==> config.mk <==
export PLATFORM = ihp-sg13g2
export DESIGN_NAME = rf_replay_writer
export DESIGN_NICKNAME = d
export VERILOG_FILES = /design/src/rtl/rf_replay_writer.sv
export SDC_FILE = /design/constraint.sdc
export NUM_CORES = 2
export LEC_CHECK = 0
export ABC_AREA = 1
export BUFFER_PORTS_ARGS = -buffer_cell sg13g2_buf_4
export CAP_MARGIN = 20
export CORE_AREA = 17 17 475 478
export CTS_CLUSTER_DIAMETER = 50
export DETAILED_ROUTE_END_ITERATION = 8
export DIE_AREA = 0 0 492 495
export SYNTH_ARGS = -nofsm -noshare
export SYNTH_HDL_FRONTEND = slang
export SYNTH_SLANG_ARGS = --single-unit
export TNS_END_PERCENT = 20
==> constraint.sdc <==
create_clock -name clk_i -period 1.5 [get_ports clk_i]
set_input_delay 0.375 -clock clk_i [delete_from_list [all_inputs] [get_ports clk_i]]
set_output_delay 0.375 -clock clk_i [all_outputs]
set_load 0.01 [all_outputs]
==> src/rtl/rf_replay_writer.sv <==
// Replay-side register-file restorer: snoops committed core writes into a shadow
// copy and, while the core is halted, replays shadow values back into the core RF.
module rf_replay_writer #(
  parameter int ADDR_WIDTH   = 5,
  parameter int DATA_WIDTH   = 32,
  parameter bit R0_HARDWIRED = 1'b1
) (
  input  logic                  clk_i,
  input  logic                  rst_ni,
  input  logic                  core_we_i,
  input  logic [ADDR_WIDTH-1:0] core_waddr_i,
  input  logic [DATA_WIDTH-1:0] core_wdata_i,
  input  logic                  halt_i,
  input  logic [ADDR_WIDTH-1:0] replay_addr_i,
  input  logic                  shift_i,
  output logic                  rf_we_o,
  output logic [ADDR_WIDTH-1:0] rf_waddr_o,
  output logic [DATA_WIDTH-1:0] rf_wdata_o,
  output logic                  restore_busy_o,
  output logic                  restore_done_o,
  output logic                  restore_err_o,
  output logic [ADDR_WIDTH:0]   covered_cnt_o
);

  localparam int NUM_REG = 2 ** ADDR_WIDTH;
  localparam logic [ADDR_WIDTH:0] CNT_MAX = (ADDR_WIDTH + 1)'(NUM_REG);

  typedef enum logic [1:0] {S_IDLE, S_RESTORE, S_WAIT} state_t;

  state_t                r_state;
  logic [DATA_WIDTH-1:0] r_shadow [NUM_REG];
  logic [NUM_REG-1:0]    r_mask;
  logic [ADDR_WIDTH:0]   r_cnt;
  logic                  r_we;
  logic [ADDR_WIDTH-1:0] r_waddr;
  logic [DATA_WIDTH-1:0] r_wdata;
  logic                  r_busy;
  logic                  r_done;
  logic                  r_err;

  logic w_new_bit;
  logic w_drop_r0;
  logic w_mask_full;

  assign w_new_bit   = ~r_mask[replay_addr_i];
  assign w_drop_r0   = R0_HARDWIRED && (core_waddr_i == '0);
  assign w_mask_full = &r_mask;

  always_ff @(posedge clk_i or negedge rst_ni) begin
    if (!rst_ni) begin
      r_state <= S_IDLE;
      r_mask  <= '0;
      r_cnt   <= '0;
      r_we    <= 1'b0;
      r_waddr <= '0;
      r_wdata <= '0;
      r_busy  <= 1'b0;
      r_done  <= 1'b0;
      r_err   <= 1'b0;
      for (int i = 0; i < NUM_REG; i++) r_shadow[i] <= '0;
    end else begin
      case (r_state)
        S_IDLE: begin
          r_we   <= 1'b0;
          r_done <= 1'b0;
          if (halt_i) begin
            // Halt wins over a same-cycle core write: that data is suspect.
            r_state <= S_RESTORE;
            r_busy  <= 1'b1;
            r_err   <= 1'b0;
            r_mask  <= {{(NUM_REG-1){1'b0}}, R0_HARDWIRED};
            r_cnt   <= {{ADDR_WIDTH{1'b0}}, R0_HARDWIRED};
          end else if (core_we_i && !w_drop_r0) begin
            r_shadow[core_waddr_i] <= core_wdata_i;
          end
        end
        S_RESTORE: begin
          r_done <= 1'b0;
          if (!halt_i) begin
            r_state <= S_IDLE;
            r_busy  <= 1'b0;
            r_we    <= 1'b0;
            r_err   <= 1'b1;
          end else if (shift_i) begin
            r_state <= S_WAIT;
            r_busy  <= 1'b0;
            r_we    <= 1'b0;
            r_done  <= 1'b1;
            r_err   <= ~w_mask_full;
          end else begin
            r_we    <= 1'b1;
            r_waddr <= replay_addr_i;
            r_wdata <= r_shadow[replay_addr_i];
            r_mask[replay_addr_i] <= 1'b1;
            if (w_new_bit && r_cnt != CNT_MAX) r_cnt <= r_cnt + 1'b1;
          end
        end
        S_WAIT: begin
          r_we   <= 1'b0;
          r_done <= 1'b0;
          if (!halt_i) r_state <= S_IDLE;
        end
        default: begin
          r_state <= S_IDLE;
          r_we    <= 1'b0;
          r_busy  <= 1'b0;
          r_done  <= 1'b0;
        end
      endcase
    end
  end

  assign rf_we_o        = r_we;
  assign rf_waddr_o     = r_waddr;
  assign rf_wdata_o     = r_wdata;
  assign restore_busy_o = r_busy;
  assign restore_done_o = r_done;
  assign restore_err_o  = r_err;
  assign covered_cnt_o  = r_cnt;

endmodule

==> flow_metrics.env <==
export IMPL_num_tap_cells=0
export IMPL_wl_metal4_mm=12.41
export IMPL_ys_ff_latch=1073
export IMPL_drtIter0Drc=2859
export IMPL_dpl_cell_area_sq_um=100400
export IMPL_p_sw_uw=14530
export IMPL_period_share_pct=109.8
export IMPL_synth_distinct_cells=31
export IMPL_worstHoldPathType="primary input to register"
export IMPL_ctsLongestPathBuffers=4
export IMPL_leakagePower_uw=6.952
export IMPL_final_area_sq_um=115000
export IMPL_die_area_sq_um=243500
export IMPL_drcViolationCount=0
export IMPL_grt_pass1_wl_mm=336.2
export IMPL_drive_gt1_share_pct=25.86
export IMPL_diodes=0
export IMPL_insertion_delay_ns=0.42
export IMPL_drv_fanout=1
export IMPL_io_buffers=93
export IMPL_cp_data_required_time_ns=1.78
export IMPL_areaGrowthSynthToFinish_pct=22.65
export IMPL_cp_end_kind="register"
export IMPL_setup_violations=723
export IMPL_ir_worst_vdd_uv=29640
export IMPL_worst_path_buf_inv=6
export IMPL_antenna_found_initial=0
export IMPL_h_tree_depth=5
export IMPL_worst_ep_arrival_time_ns=1.92
export IMPL_path_delay_family="simple AND/OR/NAND/NOR gates"
export IMPL_setup_worst_path_class="register to register"
export IMPL_start_util_pct=44.82
export IMPL_slew_limit_headroom_pct=85.36
export IMPL_crit_slowest_cell="dfrbpq_2"
export IMPL_wl_mm=231.2
export IMPL_cap_violations=0
export IMPL_drv_slew=0
export IMPL_route_vias_total=42120
export IMPL_power_density_nw_per_um2=712.4
export IMPL_numCtsBuffers=203
export IMPL_wl_metal3_mm=107.3
export IMPL_cts_clk_slew_worst_paths_ns=0.02
export IMPL_worst_slack_ns=-0.1470
export IMPL_crit_chain="inv_8 -> nand2_2 -> nor3_2 -> buf_8 -> nand2_2 -> buf_2 -> nor3_2 -> nand2_2 -> buf_8 -> buf_16 -> buf_8 -> o21ai_1"
export IMPL_wl_per_cell_um=38.13
export IMPL_synth_warnings=1
export IMPL_core_area_sq_um=209200
export IMPL_p_comb_share_pct=7.1
export IMPL_final_nets=6036
export IMPL_grt_pass1_vias=42330
export IMPL_hold_violations=0
export IMPL_postRouteAntennaNets=0
export IMPL_syn_num_nets=4962
export IMPL_p_clk_share_pct=38.1
export IMPL_grt_usage_pct=11.93
export IMPL_fin_util_pct=54.97
export IMPL_fin_crit_ns=1.647
export IMPL_cts_root_buf="buf_16"
export IMPL_grt_overflow=0
export IMPL_die_h_um=495
export IMPL_crit_path_max_fanout=5
export IMPL_cp_start_kind="register"
export IMPL_place_gp_congestion=0.4946
export IMPL_syn_area_sq_um=93780
export IMPL_cts_sinks=1073
export IMPL_p_seq_share_pct=54.8
export IMPL_firstDrtPassIters=5
export IMPL_ioPinCount=94
export IMPL_p_int_uw=67400
export IMPL_rsz0062_at_grt="true"
export IMPL_outcome="finished with violations"
export IMPL_avgSynthCellArea_sq_um=19.08
export IMPL_syn_inst=4915
export IMPL_via_per_inst=6.947
export IMPL_tightestPinTransition_ns=0.3670
export IMPL_fin_skew_ns=0.01199
export IMPL_failed_checks="max-fanout violations, negative setup slack"
export IMPL_drt_metal2_wl_mm=111.3
export IMPL_grt_max_degree=17
export IMPL_fmax_mhz=607.2
export IMPL_yosysSeqAreaShare_pct=56.07
export IMPL_swShare_pct=17.73
export IMPL_slowest_delay_ns=0.21
export IMPL_dp_slack_ns=-0.5999
export IMPL_dp_hpwl_mm=170.5
export IMPL_rows=121
export IMPL_die_w_um=492
export IMPL_cts_tree="done"
state kept, by name (all words and copies together), names as in the netlist:
name and count:
restore_busy_o 1, r_shadow 992, restore_err_o 1, r_mask 32, rf_wdata_o 32, restore_done_o 1
covered_cnt_o 6, rf_we_o 1, r_state 2, rf_waddr_o 5
final timing paths:
check                                                from                        end  slack, ns  cells after the start
worst max-delay path               r_state[0]$_DFFE_PN0P_   r_shadow[61]$_DFFE_PN0P_      -0.15                     12
worst min-delay path                     core_wdata_i[18]  r_shadow[754]$_DFFE_PN0P_       0.16                      3
worst max register to register     r_state[0]$_DFFE_PN0P_   r_shadow[61]$_DFFE_PN0P_      -0.15                     12
worst min register to register  r_shadow[207]$_DFFE_PN0P_  r_shadow[207]$_DFFE_PN0P_       0.29                      2
max in group asynchronous                          rst_ni  r_shadow[131]$_DFFE_PN0P_       0.55                      6
min in group asynchronous                          rst_ni  r_shadow[278]$_DFFE_PN0P_       0.34                      2
repair_timing:
action | CTS | global route
hold buffers | 0 | 0
endpoints found under the hold margin | 0 | 0
cloned | 0 | 0
pin swaps | 18 | 20
resized for setup | 222 | 135
endpoints found under the setup margin | 931 | 999
setup buffers | 32 | 20
per-layer routing:
metal,GRT usage (%),up-vias,share of wire (%)
Metal2,27.77,20450,48
Metal3,20.07,1484,46
Metal1,-,20170,-
Metal4,0.6363,18,5.4
Metal5,0,-,0.056
Yosys cell counts:
| master | number | area, sq um |
|---|---|---|
| buf_8 | 62 | 1462 |
| buf_16 | 149 | 6759 |
| and3_1 | 5 | 63.50 |
| inv_1 | 73 | 397.4 |
| a22oi_1 | 485 | 5262 |
| a21o_1 | 29 | 368.3 |
| nor3_1 | 50 | 453.6 |
| nand2_1 | 822 | 5966 |
| inv_8 | 3 | 54.43 |
| nor2b_1 | 35 | 317.5 |
| nand2b_1 | 2 | 18.14 |
| a21oi_2 | 3 | 43.55 |
| inv_4 | 3 | 32.66 |
| and4_1 | 2 | 29.03 |
| nor3_2 | 12 | 196.0 |
| nor2b_2 | 3 | 38.10 |
| o21ai_1 | 998 | 9054 |
| and2_1 | 1 | 9.072 |
| nor4_1 | 2 | 21.77 |
| buf_1 | 111 | 805.6 |
| inv_2 | 9 | 65.32 |
| nand4_1 | 24 | 261.3 |
| nand2_2 | 382 | 4159 |
| dfrbpq_1 | 1073 | 52560 |
| a21oi_1 | 234 | 2123 |
| nor2_2 | 13 | 141.5 |
| nor2_1 | 141 | 1023 |
| or2_1 | 1 | 9.072 |
| nand3_1 | 26 | 235.9 |
| buf_2 | 97 | 880.0 |
| buf_4 | 65 | 943.5 |
tightest hold or removal path: cells and delay by family:
family	cells	cell delay, ns
AO/OA/AOI/OAI	1	0.06
buffers and inverters	2	0.10
stage by stage:
stage / setup TNS [ns] / instances / total power [uW] / hold slack, ns
after global routing: -132.42 / 6063 / 83750 / 0.07122
after global placement: -258.96 / 5728 / 50570 / 0.2761
final: -37.41 / 6063 / 81940 / 0.1603
after detailed placement: -263.78 / 5736 / 50780 / 0.2792
after floorplan: 0 / 4915 / 47690 / 0.2658
after CTS: -61.55 / 6044 / 81720 / 0.06368
layout make-up:
cell class	instances	area, sq um
flip-flops and latches	1073	52570
fillers	10580	94200
inverters	88	549.8
clock inverters	55	388.3
clock buffers	224	9921
multi-input cells	3270	29910
repair buffers	1353	21680
power groups by stage:
stage	Sequential [uW]	Combinational, uW	Clock [uW]
finish	44900	5830	31200
global route	45100	6410	32200
CTS	44900	5750	31100
detailed placement	45100	5660	0
global placement	45100	5500	0
floorplan	44700	2980	0
logic make-up (layout without fill, tap and decap cells):
kind of cell / after synthesis / in the layout / synth area share [%]
flops: 1073 / 1073 / 56.07
compound gates: 1749 / 1749 / 17.97
simple gates: 1521 / 1521 / 13.80
buf+inv: 572 / 1720 / 12.16
cell usage in the layout (no fill, tap or decap), drive strengths merged, types with 2 or more instances in the layout:
cell    instances
nor4            2
nor2          154
nand2b          2
buf          1577
a21o           29
inv           143
a21oi         237
nor3           62
and4            2
dfrbpq       1073
nand2        1204
and3            5
nor2b          38
o21ai         998
nand3          26
nand4          24
a22oi         485
(Power assumes the default switching activity.)
